[src/rtl/vector_sequencer_pkg.sv]
// Shared definitions for the vector sequencer: FSM state encoding and the
// bit positions of the hazard/turn/side flags inside a ROM vector word.
package vector_sequencer_pkg;

    typedef enum logic [2:0] {
        ST_IDLE  = 3'd0,
        ST_FETCH = 3'd1,
        ST_WAIT  = 3'd2,
        ST_HOLD  = 3'd3,
        ST_DONE  = 3'd4
    } seq_state_e;

    localparam int HAZ_BIT  = 0;
    localparam int TURN_BIT = 1;
    localparam int SIDE_BIT = 2;
    localparam int VEC_W    = 3;
    localparam int MEM_W    = 8;

endpackage

[src/rtl/hold_down_counter.sv]
// Loadable down-counter used to time how long a vector is held; decrements on
// an enable and saturates at zero, with a zero flag for the controlling FSM.
module hold_down_counter #(
    parameter int W = 4
) (
    input  logic         clk,
    input  logic         reset_i,
    input  logic         clear_i,
    input  logic         load_i,
    input  logic [W-1:0] load_val_i,
    input  logic         dec_i,
    output logic [W-1:0] count_o,
    output logic         zero_o
);

    localparam logic [W-1:0] ONE = W'(1);

    logic [W-1:0] count_q, count_d;

    // NOTE: every variable assigned in always_comb gets a default first, so no
    // path can leave it unassigned and infer a latch.
    always_comb begin
        count_d = count_q;
        if (clear_i) begin
            count_d = '0;
        end else if (load_i) begin
            count_d = load_val_i;
        end else if (dec_i && (count_q != '0)) begin
            count_d = count_q - ONE;
        end
    end

    // NOTE: sequential state uses non-blocking assignments so all registers
    // update together from values sampled at the same edge.
    always_ff @(posedge clk) begin
        if (reset_i) begin
            count_q <= '0;
        end else begin
            count_q <= count_d;
        end
    end

    assign count_o = count_q;
    assign zero_o  = (count_q == '0);

endmodule

[src/rtl/vector_sequencer.sv]
// Plays back 3-bit control vectors from a registered ROM, holding each one for
// a programmable number of ticks (or until a manual step), with optional looping.
module vector_sequencer
    import vector_sequencer_pkg::*;
#(
    parameter int ADDR_W = 8,
    parameter int HOLD_W = 4
) (
    input  logic              clk,
    input  logic              reset,
    input  logic              tick,
    input  logic              run_mode,
    input  logic              start,
    input  logic              step_mode,
    input  logic              step,
    input  logic              loop_en,
    input  logic [HOLD_W-1:0] hold_ticks,
    input  logic [ADDR_W-1:0] last_addr,
    output logic [ADDR_W-1:0] mem_addr,
    input  logic [MEM_W-1:0]  mem_q,
    output logic              hazard_out,
    output logic              turn_out,
    output logic              side_out,
    output logic              vec_valid,
    output logic              busy,
    output logic              done
);

    localparam logic [ADDR_W-1:0] ONE_A = ADDR_W'(1);
    localparam logic [HOLD_W-1:0] ONE_H = HOLD_W'(1);

    seq_state_e        state_q, state_d;
    logic [ADDR_W-1:0] addr_q, addr_d;
    logic [ADDR_W-1:0] last_q, last_d;
    logic              loop_q, loop_d;
    logic [VEC_W-1:0]  vec_q, vec_d;
    logic              valid_q, valid_d;

    logic [HOLD_W-1:0] hold_cnt;
    logic              hold_zero;
    logic [HOLD_W-1:0] hold_load_val;
    logic              ctr_load;
    logic              ctr_dec;
    logic              hold_end;

    // Only the low vector bits of the ROM word carry meaning.
    logic unused_mem_bits;
    assign unused_mem_bits = ^mem_q[MEM_W-1:VEC_W];

    assign hold_load_val = (hold_ticks == '0) ? ONE_H : hold_ticks;
    assign ctr_load      = run_mode && (state_q == ST_WAIT);
    assign ctr_dec       = run_mode && (state_q == ST_HOLD) && !step_mode && tick;

    // In step mode the counter is bypassed entirely, so a coincident tick
    // cannot add a second advance on top of the step.
    assign hold_end = step_mode ? step
                                : (tick && ((hold_cnt == ONE_H) || hold_zero));

    hold_down_counter #(
        .W (HOLD_W)
    ) u_hold_cnt (
        .clk        (clk),
        .reset_i    (reset),
        .clear_i    (!run_mode),
        .load_i     (ctr_load),
        .load_val_i (hold_load_val),
        .dec_i      (ctr_dec),
        .count_o    (hold_cnt),
        .zero_o     (hold_zero)
    );

    always_comb begin
        state_d = state_q;
        addr_d  = addr_q;
        last_d  = last_q;
        loop_d  = loop_q;
        vec_d   = vec_q;
        valid_d = valid_q;

        if (!run_mode) begin
            state_d = ST_IDLE;
            addr_d  = '0;
            vec_d   = '0;
            valid_d = 1'b0;
        end else begin
            case (state_q)
                ST_IDLE: begin
                    addr_d  = '0;
                    vec_d   = '0;
                    valid_d = 1'b0;
                    if (start) begin
                        state_d = ST_FETCH;
                        last_d  = last_addr;
                        loop_d  = loop_en;
                    end
                end
                ST_FETCH: begin
                    state_d = ST_WAIT;
                end
                ST_WAIT: begin
                    vec_d[HAZ_BIT]  = mem_q[HAZ_BIT];
                    vec_d[TURN_BIT] = mem_q[TURN_BIT];
                    vec_d[SIDE_BIT] = mem_q[SIDE_BIT];
                    valid_d         = 1'b1;
                    state_d         = ST_HOLD;
                end
                ST_HOLD: begin
                    if (hold_end) begin
                        // Equality stop keeps last_addr = all-ones from wrapping.
                        if (addr_q != last_q) begin
                            addr_d  = addr_q + ONE_A;
                            state_d = ST_FETCH;
                        end else if (loop_q) begin
                            addr_d  = '0;
                            state_d = ST_FETCH;
                        end else begin
                            state_d = ST_DONE;
                        end
                    end
                end
                ST_DONE: begin
                    if (start) begin
                        addr_d  = '0;
                        last_d  = last_addr;
                        loop_d  = loop_en;
                        state_d = ST_FETCH;
                    end
                end
                default: begin
                    state_d = ST_IDLE;
                end
            endcase
        end
    end

    always_ff @(posedge clk) begin
        if (reset) begin
            state_q <= ST_IDLE;
            addr_q  <= '0;
            last_q  <= '0;
            loop_q  <= 1'b0;
            vec_q   <= '0;
            valid_q <= 1'b0;
        end else begin
            state_q <= state_d;
            addr_q  <= addr_d;
            last_q  <= last_d;
            loop_q  <= loop_d;
            vec_q   <= vec_d;
            valid_q <= valid_d;
        end
    end

    assign mem_addr   = addr_q;
    assign hazard_out = vec_q[HAZ_BIT];
    assign turn_out   = vec_q[TURN_BIT];
    assign side_out   = vec_q[SIDE_BIT];
    assign vec_valid  = valid_q;
    assign busy       = (state_q == ST_FETCH) || (state_q == ST_WAIT) || (state_q == ST_HOLD);
    assign done       = (state_q == ST_DONE);

endmodule

[config.mk]
export PLATFORM = asap7
export DESIGN_NAME = vector_sequencer
export DESIGN_NICKNAME = d
export VERILOG_FILES = /design/src/rtl/vector_sequencer_pkg.sv /design/src/rtl/hold_down_counter.sv /design/src/rtl/vector_sequencer.sv
export SDC_FILE = /design/constraint.sdc
export NUM_CORES = 1
export LEC_CHECK = 0
export ABC_AREA = 1
export BUFFER_PORTS_ARGS = -buffer_cell BUFx4_ASAP7_75t_R
export CORE_ASPECT_RATIO = 1.25
export CORE_MARGIN = 1
export CORE_UTILIZATION = 46
export CORNER = TC
export CTS_CLUSTER_SIZE = 28
export DETAILED_ROUTE_END_ITERATION = 10
export GPL_ROUTABILITY_DRIVEN = 0
export PLACE_DENSITY_LB_ADDON = 0.08
export SLEW_MARGIN = 25
export SYNTH_ARGS = -nofsm -noshare
export SYNTH_HDL_FRONTEND = slang
export SYNTH_SLANG_ARGS = --single-unit
[constraint.sdc]
# times in ps, capacitances in fF
create_clock -name clk -period 400 [get_ports clk]
set_input_delay 40 -clock clk [delete_from_list [all_inputs] [get_ports clk]]
set_output_delay 40 -clock clk [all_outputs]
set_load 0.5 [all_outputs]
==> reports/qor.log, run 1 <==
qor: outcome.outcome complete, no violations
qor: pwr.power.share.sequential 0.558
qor: final_layout.postLayoutCellArea 30.7 um2
qor: worst_setup_path.worst_path_largest_cell_delay 76 ps
qor: logic_synthesis.ys.warnings.count 1
qor: floorplan.row_count 30
qor: route.vias 1717
qor: floorplan.design.core.area 52.9 um2
qor: sta.report.final.slew_viol_count 0
qor: worst_setup_path.cell_with_the_biggest_individual_delay_on_the_critical_path DFFHQNx1_ASAP7_75t_R
qor: global_routing.grt_overflow 0
qor: pwr.internal_power 0.000114 W
qor: logic_synthesis.synthAdderAreaFrac 0
qor: logic_synthesis.cell_area_after_technology_mapping 25.0 um2
qor: clock_tree.cts_setup_buffers 0
qor: pwr.p_leak 27.5 nW
qor: sta.timing.fmax 3300 MHz
qor: route.detailedRoute.firstPassIterationCount 2
qor: pwr.power_density 5130 nW/um2
qor: logic_synthesis.async_flop_share 0
qor: sta.tightestPinTransition 146 ps
qor: worst_hold_path.hold_depth 2
qor: route.drtIter0Drc 27
qor: logic_synthesis.synth.distinct_cells 24
qor: sta.fin_crit_sh 0.757
qor: clock_tree.ctsHtreeMaxLevel 1
qor: floorplan.start_util 0.473
qor: worst_setup_path.cp_cell_sequence NOR2x1 > NAND2x1 > AOI21x1 > NAND2x1 > OAI21x1 > NOR2x2 > NAND2x1 > AOI21x1
qor: logic_synthesis.post-synth-top-area-cell DFFHQNx1_ASAP7_75t_R
qor: global_routing.vias_in_the_first_global_route 1764
qor: route.routedWlPerCell 1.41 um
qor: sta.grt_setup_unrepaired no
qor: logic_synthesis.synth_compound_area_frac 0.245
qor: floorplan.die_width 8.60 um
qor: logic_synthesis.dominant_combinational_cell_family_by_area_after_synthesis simple AND/OR/NAND/NOR gates
qor: worst_hold_path.hold_path.class primary input to register
qor: route.routed_via_density 5.70
qor: worst_setup_path.worst_setup_path_start_kind register
qor: logic_synthesis.synth_largest_type_area_fraction 0.326
qor: clock_tree.cts_resized 0
qor: clock_tree.cts_inserted_buffers 3
qor: sta.fin_crit 303 ps
qor: clock_tree.clock_sink_count 28
qor: route.drtAntennaViolNets 0
qor: placement.place_area 30.4 um2
qor: pwr.sw_frac_of_total 0.277
qor: pwr.power.switching 0.0000438 W
qor: worst_setup_path.worst_path_required 439 ps
qor: clock_tree.clock_latency 53 ps
qor: global_routing.maximum_number_of_pins_on_one_net_before_global_route_repair 19
qor: clock_tree.cts_tree built
qor: clock_tree.clock_tree.buffer_depth 2
qor: global_routing.grt_first_pass_wirelength 721 um
qor: logic_synthesis.synthXorXnorAreaFrac 0.0932
qor: logic_synthesis.seq_area_frac_synth 0.326
qor: logic_synthesis.synth.ff_latch_count 28
qor: clock_tree.clk_root_buffer_cell BUFx2_ASAP7_75t_R
qor: worst_setup_path.worst-path-max-fanout 9
qor: placement.pre_cts_slack 101 ps
qor: worst_setup_path.timing.critical_path.to_type register
qor: pwr.comb_power_share 0.205
qor: logic_synthesis.synthesis.instances 202
qor: logic_synthesis.synthMostInstantiatedCell NAND2x1_ASAP7_75t_R
qor: logic_synthesis.yosys.area_share.simple 0.276
qor: worst_setup_path.reg2reg_path_depth 8
qor: pwr.ir_worst_vdd 1350 uV
qor: sta.hold_violations 0
qor: final_layout.insertedDiodeCount 0
qor: placement.detailed_place_hpwl 346 um
qor: worst_setup_path.arrival 342 ps
qor: placement.numPortBuffers 36
qor: logic_synthesis.synth.top_cells.by_area DFFHQNx1_ASAP7_75t_R 33%, NAND2x1_ASAP7_75t_R 12%, AOI21x1_ASAP7_75t_R 7.0%, OAI21x1_ASAP7_75t_R 6.1%, NOR2x1_ASAP7_75t_R 5.9%
qor: worst_setup_path.critPathMostFrequentCell NAND2x1_ASAP7_75t_R
qor: logic_synthesis.mean_syn_cell_area 0.124 um2
qor: sta.totalNegativeSetupSlack 0 ps
qor: clock_tree.post_cts_hold_buffer_count 0
qor: global_routing.grt_util_all_layers 0.0638
qor: clock_tree.cts.reportedPaths.clkPinSlew 49 ps
qor: route.routed_wl 424 um
qor: final_layout.post_route_cells_drive_above_1_share 0.320
qor: sta.setup_viol 0
qor: worst_setup_path.critical_path_type register to register
qor: final_layout.final_net_count 270
qor: sta.worst_hold_margin 18.3 ps
qor: sta.relative_slew_slack 0.543
qor: pwr.share_clk_of_total_power 0.237
qor: floorplan.die_h 10.2 um
qor: job.drv_cap 0
qor: logic_synthesis.synthesis.nets 230
qor: logic_synthesis.leading_post_synthesis_cells_by_instance_count 33 x NAND2x1_ASAP7_75t_R, 29 x INVx1_ASAP7_75t_R, 28 x DFFHQNx1_ASAP7_75t_R
qor: floorplan.floorplan.die_area 88.1 um2
qor: floorplan.number_of_top_level_design_ports 42
qor: route.remaining_drc_errors 0
qor: logic_synthesis.synth_top_flop_cell DFFHQNx1_ASAP7_75t_R
qor: final_layout.syn2layout_area_growth 22.8%
qor: sta.setup_ws 97.3 ps
qor: sta.worst_clock_skew 5.55 ps
[flip-flops by register name, indices dropped and copies added (netlist names)]
| register | cells |
|---|---|
| u_hold_cnt.count_o | 4 |
| mem_addr | 8 |
| vec_q | 3 |
| state_q | 3 |
| loop_q | 1 |
| last_q | 8 |
| vec_valid | 1 |
[cell type report]
class                   count  area [um2]
fillers                   320        22.2
repair buffers             38        3.85
well taps                  60        1.75
inverters                  29        1.27
clock buffers               4       0.335
multi-input cells         142        15.4
flip-flops and latches     28        8.16
[worst max-delay path: cells and delay by family (launching register included)]
family          cells  cell delay [ps]
simple gates        5              132
flops               1               76
compound gates      3               79
[layer usage]
metal	share of wire	vias up	wire, um	GRT usage
M1	-	721	-	-
M2	0.39	903	164	0.123
M3	0.51	64	218	0.144
M4	0.040	29	17	0.0147
M5	0.054	0	23	0.0277
M6	0	0	0	0
M7	0	-	0	0
[cells by family after synthesis]
logic type | after synthesis
DFF | 28
buffers and inverters | 32
and+or+nand+nor | 76
AOI/OAI and AO/OA | 52
xor gates and xnor gates | 14
[cells in the final DEF (no fill, tap or decap)]
cell                   n
AOI211x1_ASAP7_75t_R   1
BUFx4_ASAP7_75t_R     36
AO22x1_ASAP7_75t_R     3
AND2x2_ASAP7_75t_R    10
OR3x1_ASAP7_75t_R      4
OR4x1_ASAP7_75t_R      1
NOR2x2_ASAP7_75t_R     2
BUFx3_ASAP7_75t_R      2
BUFx2_ASAP7_75t_R      3
NOR2x1_ASAP7_75t_R    17
OA21x2_ASAP7_75t_R     3
XNOR2x2_ASAP7_75t_R    3
AOI221x1_ASAP7_75t_R   2
AOI21x1_ASAP7_75t_R   15
XNOR2x1_ASAP7_75t_R    6
NAND2x2_ASAP7_75t_R    1
AO21x1_ASAP7_75t_R     6
OA211x2_ASAP7_75t_R    9
BUFx4f_ASAP7_75t_R     1
DFFHQNx1_ASAP7_75t_R  28
NAND2x1_ASAP7_75t_R   33
NAND3x1_ASAP7_75t_R    1
INVx1_ASAP7_75t_R     29
XOR2x2_ASAP7_75t_R     5
OAI21x1_ASAP7_75t_R   13
OR2x2_ASAP7_75t_R      2
AND3x1_ASAP7_75t_R     5
[stage by stage]
stage / utilization / total power, W / cells
2_1_floorplan: - / 0.000115 / 202
3_3_place_gp: 0.574 / 0.000124 / 297
3_5_place_dp: 0.574 / 0.000125 / 297
4_1_cts: 0.581 / 0.000159 / 301
5_1_grt: 0.581 / 0.000162 / 301
6_report: 0.581 / 0.000158 / 301
[worst paths after layout]
kind | from | end | slack (ps)
setup / recovery | state_q[0] | mem_addr[2] | 97
hold / removal | last_addr[7] | last_q[7] | 18
setup reg to reg | state_q[0] | mem_addr[2] | 97
hold reg to reg | u_hold_cnt.count_o[1] | u_hold_cnt.count_o[1] | 61
[power by group through the flow]
stage	sequential [W]	combinational [W]	clock, W
after detailed placement	0.0000920	0.0000325	0
after global placement	0.0000920	0.0000324	0
final	0.0000881	0.0000323	0.0000374
after CTS	0.0000882	0.0000326	0.0000380
after floorplan	0.0000917	0.0000236	0
after global routing	0.0000884	0.0000340	0.0000398
(Power assumes the default switching activity.)
==> inputs of run 2 (changes only) <==
==> constraint.sdc (replaced) <==
# times in ps, capacitances in fF
create_clock -name clk -period 290 [get_ports clk]
set_input_delay 29 -clock clk [delete_from_list [all_inputs] [get_ports clk]]
set_output_delay 29 -clock clk [all_outputs]
set_load 0.5 [all_outputs]
==> run 2 against run 1 <==
Register-to-register slack worse by 69 ps. Combinational power up 41%. Die area unchanged. Sequential cell count unchanged. Largest cell class unchanged. Highest routed layer unchanged.
==> reports/qor.log, run 2 (synthesis results as in run 1) <==
qor: outcome.outcome complete, no violations
qor: placement.place_area 30.7 um2 [+1.2%]
qor: floorplan.row_count 30 [unchanged]
qor: floorplan.number_of_top_level_design_ports 42 [unchanged]
qor: route.drtIter0Drc 15 [-44%]
qor: route.vias 1708 [-0.52%]
qor: worst_setup_path.cp.buffers_inverters 0 [unchanged]
qor: clock_tree.clock_tree.buffer_depth 2 [unchanged]
qor: final_layout.postLayoutCellArea 31.1 um2 [+1.1%]
qor: route.routed_wl 425 um [+0.24%]
qor: worst_setup_path.worst_path_required 330 ps [-109 ps]
qor: worst_setup_path.worst-path-max-fanout 8 [-1]
qor: clock_tree.clock_latency 54 ps [about the same]
qor: clock_tree.cts_inserted_buffers 3 [unchanged]
qor: clock_tree.cts_resized 0 [unchanged]
qor: worst_hold_path.hold_path.class primary input to register
qor: clock_tree.ctsHtreeMaxLevel 1 [unchanged]
qor: global_routing.grt_first_pass_wirelength 710 um [-1.5%]
qor: sta.tightestPinTransition 93.0 ps [-53.3 ps]
qor: sta.report.final.slew_viol_count 0 [unchanged]
qor: placement.placedCellCount 301 [+1.3%]
qor: clock_tree.cts_setup_buffers 0 [unchanged]
qor: final_layout.syn2layout_area_growth 24.2%
qor: floorplan.die_width 8.60 um [unchanged]
qor: route.drtAntennaViolNets 0 [unchanged]
qor: pwr.p_leak 28.1 nW [+2.4%]
qor: clock_tree.post_cts_hold_buffer_count 0 [unchanged]
qor: route.m4WireLength 21 um [+24%]
qor: final_layout.post_route_cells_drive_above_1_share 0.331 [+0.0111]
qor: route.routedLengthm2 162 um [-1.2%]
qor: placement.detailed_place_hpwl 346 um [about the same]
qor: floorplan.start_util 0.473 [unchanged]
qor: floorplan.die_h 10.2 um [unchanged]
qor: sta.worst_hold_margin 5.44 ps [-12.9 ps]
qor: worst_setup_path.cp_cell_sequence NOR2x1 > NAND2x1 > AOI21x1 > NAND2x1 > OAI21x1 > NOR2x2 > NAND2x1 > AOI21x1
qor: worst_setup_path.critical_path_type register to register
qor: clock_tree.clock_sink_count 28 [unchanged]
qor: final_layout.final_net_count 274 [+1.5%]
qor: final_layout.insertedDiodeCount 0 [unchanged]
qor: worst_setup_path.worst_path_largest_cell_delay 76 ps [about the same]
qor: global_routing.maximum_number_of_pins_on_one_net_before_global_route_repair 19 [unchanged]
qor: route.routedWlPerCell 1.39 um [-1.1%]
qor: clock_tree.clk_root_buffer_cell BUFx2_ASAP7_75t_R
qor: sta.relative_slew_slack 0.709 [+0.167]
qor: job.drv_cap 0 [unchanged]
qor: worst_setup_path.critPathMostFrequentCell NAND2x1_ASAP7_75t_R
qor: final_layout.layout.core_utilization 0.587 [+0.00661]
qor: final_layout.final_non_filler_cells 305 [+1.3%]
qor: floorplan.design.core.area 52.9 um2 [unchanged]
qor: worst_setup_path.timing.critical_path.to_type register
qor: worst_setup_path.worst_setup_path_start_kind register
qor: clock_tree.cts_tree built
qor: route.detailedRoute.firstPassIterationCount 2 [unchanged]
qor: pwr.ir_worst_vdd 1940 uV [+44%]
qor: worst_setup_path.cp_top_family simple AND/OR/NAND/NOR gates
qor: pwr.power_density 7060 nW/um2 [+37%]
qor: sta.grt_setup_unrepaired no
qor: route.routed_via_density 5.60 [-1.8%]
qor: sta.hold_violations 0 [unchanged]
qor: final_layout.most_used_cells_in_the_layout_excluding_fill_and_tap_cells 36 x BUFx4_ASAP7_75t_R, 33 x NAND2x1_ASAP7_75t_R, 29 x INVx1_ASAP7_75t_R
qor: route.remaining_drc_errors 0 [unchanged]
qor: sta.fin_crit 261 ps [-41.3 ps]
qor: global_routing.grt_overflow 0 [unchanged]
qor: global_routing.grt_util_all_layers 0.0628 [-0.00101]
qor: placement.numPortBuffers 36 [unchanged]
qor: route.m3WireLength 217 um [-0.46%]
qor: final_layout.nFillCells 323 [+0.94%]
qor: global_routing.vias_in_the_first_global_route 1744 [-1.1%]
qor: floorplan.floorplan.die_area 88.1 um2 [unchanged]
qor: worst_setup_path.cell_with_the_biggest_individual_delay_on_the_critical_path DFFHQNx1_ASAP7_75t_R
qor: clock_tree.cts.reportedPaths.clkPinSlew 50 ps [about the same]
qor: final_layout.final_common_cell BUFx4_ASAP7_75t_R
qor: worst_setup_path.arrival 301 ps [-41 ps]
qor: worst_setup_path.regToRegSetupSlack 29 ps [-69 ps]
qor: sta.fin_crit_sh 0.901 [+0.145]
qor: sta.setup_viol 0 [unchanged]
qor: sta.worst_clock_skew 6.15 ps [+0.599 ps]
qor: sta.totalNegativeSetupSlack 0 ps [unchanged]
qor: sta.timing.fmax 3830 MHz [+16%]
[run 2: cell types whose count changed in the layout (fill, tap and decap cells not counted)]
| cell | change |
|---|---|
| BUFx3_ASAP7_75t_R | +4 |
[run 2: where the power goes]
| part | internal, W | total, W | switching [W] |
|---|---|---|---|
| logic | 0.0000231 | 0.0000455 | 0.0000224 |
| clock network | 0.0000171 | 0.0000524 | 0.0000354 |
| registers | 0.000118 | 0.000122 | 0.00000373 |
| total | 0.000158 | 0.000219 | 0.0000615 |
[run 2: stage by stage]
stage / setup WS [ps] / power (W)
after floorplan: 14.5 / 0.000159
after global placement: 32.6 / 0.000172
after detailed placement: 31.6 / 0.000173
after CTS: 26.6 / 0.000221
after global routing: 16.2 / 0.000226
final: 28.6 / 0.000219
[run 2: routing by layer]
layer	GRT usage	vias up	part of all wire
M1	-	731	-
M2	0.119	885	0.38
M3	0.141	64	0.51
M4	0.0161	28	0.049
M5	0.0272	0	0.056
M6	0	0	0
M7	0	-	0
[run 2: layout make-up]
| class | count | area, um2 | share of cell area |
|---|---|---|---|
| repair buffers | 42 | 4.20 | 0.135 |
| flip-flops and latches | 28 | 8.16 | 0.263 |
| multi-input cells | 142 | 15.4 | 0.494 |
| inverters | 29 | 1.27 | 0.0408 |
| clock buffers | 4 | 0.335 | 0.0108 |
| well taps | 60 | 1.75 | 0.0563 |
[run 2: worst paths after layout]
| check | to | from | depth (start not counted) |
|---|---|---|---|
| setup reg to reg | mem_addr[2] | state_q[0] | 8 |
| setup / recovery | mem_addr[2] | state_q[0] | 8 |
| hold / removal | last_q[3] | last_addr[3] | 2 |
| hold reg to reg | u_hold_cnt.count_o[1] | u_hold_cnt.count_o[1] | 1 |
[run 2: worst register-to-register path: stages (launching register included)]
cell and delay [ps]:
DFFHQNx1_ASAP7_75t_R 76, NOR2x1_ASAP7_75t_R 27, NAND2x1_ASAP7_75t_R 24, AOI21x1_ASAP7_75t_R 15, NAND2x1_ASAP7_75t_R 23, OAI21x1_ASAP7_75t_R 23, NOR2x2_ASAP7_75t_R 30, NAND2x1_ASAP7_75t_R 17
AOI21x1_ASAP7_75t_R 13
==> inputs of run 3 (changes only) <==
--- a/config.mk
+++ b/config.mk
@@ -9,7 +9,7 @@
 export BUFFER_PORTS_ARGS = -buffer_cell BUFx4_ASAP7_75t_R
 export CORE_ASPECT_RATIO = 1.25
 export CORE_MARGIN = 1
-export CORE_UTILIZATION = 46
+export CORE_UTILIZATION = 36
 export CORNER = TC
 export CTS_CLUSTER_SIZE = 28
 export DETAILED_ROUTE_END_ITERATION = 10
==> run 3 against run 2 <==
Design area rose by 0.47%. Sequential share of layout area down 0.12 points. Non-clock buffer count shrank 1. Sequential power barely moved. Hold slack worse by 1.1 ps. Worst setup slack got worse by 4.6 ps.
==> reports/qor.log, run 3 (synthesis results as in run 1) <==
qor: route.vias 1712 [+0.23%]
qor: sta.worst_hold_margin 4.34 ps [-1.10 ps]
qor: final_layout.final_common_cell BUFx4_ASAP7_75t_R
qor: route.remaining_drc_errors 0 [unchanged]
qor: worst_setup_path.worst_path_required 329 ps [about the same]
qor: outcome.outcome complete, no violations
qor: sta.fin_crit 266 ps [+4.64 ps]
qor: worst_setup_path.cp_cell_sequence NOR2x1 > NAND2x1 > AOI21x1 > NAND2x1 > OAI21x1 > NOR2x2 > NAND2x1 > AOI21x1
qor: pwr.power_density 7070 nW/um2 [+0.14%]
qor: clock_tree.ctsHtreeMaxLevel 1 [unchanged]
qor: clock_tree.cts_resized 0 [unchanged]
qor: worst_setup_path.cell_with_the_biggest_individual_delay_on_the_critical_path DFFHQNx1_ASAP7_75t_R
qor: global_routing.grt_overflow 0 [unchanged]
qor: pwr.ir_worst_vdd 1960 uV [+0.95%]
qor: clock_tree.cts_setup_buffers 0 [unchanged]
qor: floorplan.start_util 0.368 [-0.104]
qor: sta.tightestPinTransition 93.5 ps [+0.538 ps]
qor: placement.numPortBuffers 36 [unchanged]
qor: route.drtAntennaViolNets 0 [unchanged]
qor: clock_tree.clock_tree.buffer_depth 2 [unchanged]
qor: worst_setup_path.regToRegSetupSlack 24 ps [-5 ps]
qor: route.m4WireLength 26 um [+24%]
qor: sta.grt_setup_unrepaired no
qor: final_layout.insertedDiodeCount 0 [unchanged]
qor: route.routed_wl 476 um [+12%]
qor: worst_setup_path.worst_path_largest_cell_delay 78 ps [about the same]
qor: sta.report.final.slew_viol_count 0 [unchanged]
qor: global_routing.grt_first_pass_wirelength 768 um [+8.2%]
qor: placement.detailed_place_hpwl 373 um [+7.7%]
qor: route.detailedRoute.firstPassIterationCount 2 [unchanged]
qor: route.routedLengthm2 180 um [+11%]
qor: global_routing.grt_util_all_layers 0.0580 [-0.00481]
qor: worst_setup_path.arrival 306 ps [+4 ps]
qor: sta.hold_violations 0 [unchanged]
qor: clock_tree.post_cts_hold_buffer_count 0 [unchanged]
qor: pwr.share_clk_of_total_power 0.243 [+0.004]
qor: sta.totalNegativeSetupSlack 0 ps [unchanged]
qor: final_layout.syn2layout_area_growth 24.8%
qor: pwr.internal_power 0.000158 W [-0.15%]
qor: pwr.p_leak 28.0 nW [-0.46%]
qor: clock_tree.cts_tree built
qor: job.drv_cap 0 [unchanged]
qor: final_layout.post_route_cells_drive_above_1_share 0.328 [-0.00274]
qor: worst_setup_path.critical_path_type register to register
qor: clock_tree.clock_latency 54 ps [about the same]
qor: final_layout.most_used_cells_in_the_layout_excluding_fill_and_tap_cells 36 x BUFx4_ASAP7_75t_R, 33 x NAND2x1_ASAP7_75t_R, 29 x INVx1_ASAP7_75t_R
qor: clock_tree.cts.reportedPaths.clkPinSlew 51 ps [about the same]
qor: worst_setup_path.worst-path-max-fanout 8 [unchanged]
qor: global_routing.maximum_number_of_pins_on_one_net_before_global_route_repair 19 [unchanged]
qor: floorplan.floorplan.die_area 107 um2 [+22%]
qor: worst_setup_path.timing.critical_path.to_type register
qor: sta.worst_clock_skew 4.92 ps [-1.23 ps]
qor: pwr.power.share.sequential 0.551 [-0.003]
qor: pwr.sw_frac_of_total 0.285 [+0.00541]
qor: floorplan.die_h 11.3 um [+10%]
qor: pwr.comb_power_share 0.206 [about the same]
qor: floorplan.die_width 9.46 um [+10%]
qor: sta.timing.fmax 3760 MHz [-1.7%]
qor: clock_tree.clock_sink_count 28 [unchanged]
qor: sta.fin_crit_sh 0.917 [+0.0160]
qor: clock_tree.clk_root_buffer_cell BUFx2_ASAP7_75t_R
qor: pwr.report.power.total 0.000221 W [+0.61%]
qor: clock_tree.cts_inserted_buffers 3 [unchanged]
qor: floorplan.row_count 34 [+13%]
qor: sta.relative_slew_slack 0.708 [-0.00168]
qor: final_layout.final_net_count 273 [-0.36%]
qor: route.routedWlPerCell 1.53 um [+9.5%]
qor: route.m3WireLength 251 um [+16%]
qor: pwr.power.switching 0.0000630 W [+2.5%]
qor: floorplan.number_of_top_level_design_ports 42 [unchanged]
qor: sta.setup_viol 0 [unchanged]
qor: route.routed_via_density 5.49 [-2.0%]
qor: worst_setup_path.critPathMostFrequentCell NAND2x1_ASAP7_75t_R
qor: worst_hold_path.hold_path.class primary input to register
qor: global_routing.vias_in_the_first_global_route 1716 [-1.6%]
qor: route.drtIter0Drc 5 [-10]
qor: floorplan.design.core.area 67.9 um2 [+28%]
qor: worst_setup_path.worst_setup_path_start_kind register
run 3: changes by cell type in the layout (fill, tap and decap cells not counted), sizes merged:
cell,previous run,this run
BUF,46,45
run 3: worst max-delay path: cells and delay by family (launching register included):
family             cells  cell delay [ps]
and+or+nand+nor        5              121
DFF                    1               78
AOI/OAI and AO/OA      3               51
run 3: area by class of cell:
cell class              instances  area [um2]
multi-input cells             142        15.4
inverters                      29        1.27
fillers                       389        36.7
flip-flops and latches         28        8.16
well taps                      68        1.98
clock buffers                   4       0.335
repair buffers                 41        4.11
run 3: final timing paths:
kind,startpoint,endpoint,depth (start not counted)
worst max-delay path,state_q[0],mem_addr[3],8
worst max register to register,state_q[0],mem_addr[3],8
worst min register to register,u_hold_cnt.count_o[1],u_hold_cnt.count_o[1],1
worst min-delay path,hold_ticks[3],u_hold_cnt.count_o[3],3
run 3: metal layers:
| metal | part of all wire | GRT usage | up-vias |
|---|---|---|---|
| M6 | 0 | 0 | 0 |
| M7 | 0 | 0 | - |
| M5 | 0.038 | 0.0210 | 0 |
| M2 | 0.38 | 0.113 | 903 |
| M4 | 0.055 | 0.0139 | 19 |
| M3 | 0.53 | 0.132 | 61 |
| M1 | - | - | 729 |
run 3: stage by stage:
step | instances | util | worst slack, ps | cell area [um2]
after floorplan | 202 | - | 14.5 | 25.0
after global placement | 308 | 0.455 | 29.1 | 30.9
after detailed placement | 308 | 0.455 | 27.5 | 30.9
after CTS | 312 | 0.460 | 21.1 | 31.2
after global routing | 312 | 0.460 | 9.18 | 31.2
final | 312 | 0.460 | 23.9 | 31.2
run 3: power by group through the flow:
stage	Sequential (W)	Clock (W)	Combinational, W
after floorplan	0.000126	0	0.0000325
after global placement	0.000127	0	0.0000457
after detailed placement	0.000127	0	0.0000457
after CTS	0.000122	0.0000550	0.0000458
after global routing	0.000122	0.0000580	0.0000477
final	0.000122	0.0000538	0.0000454
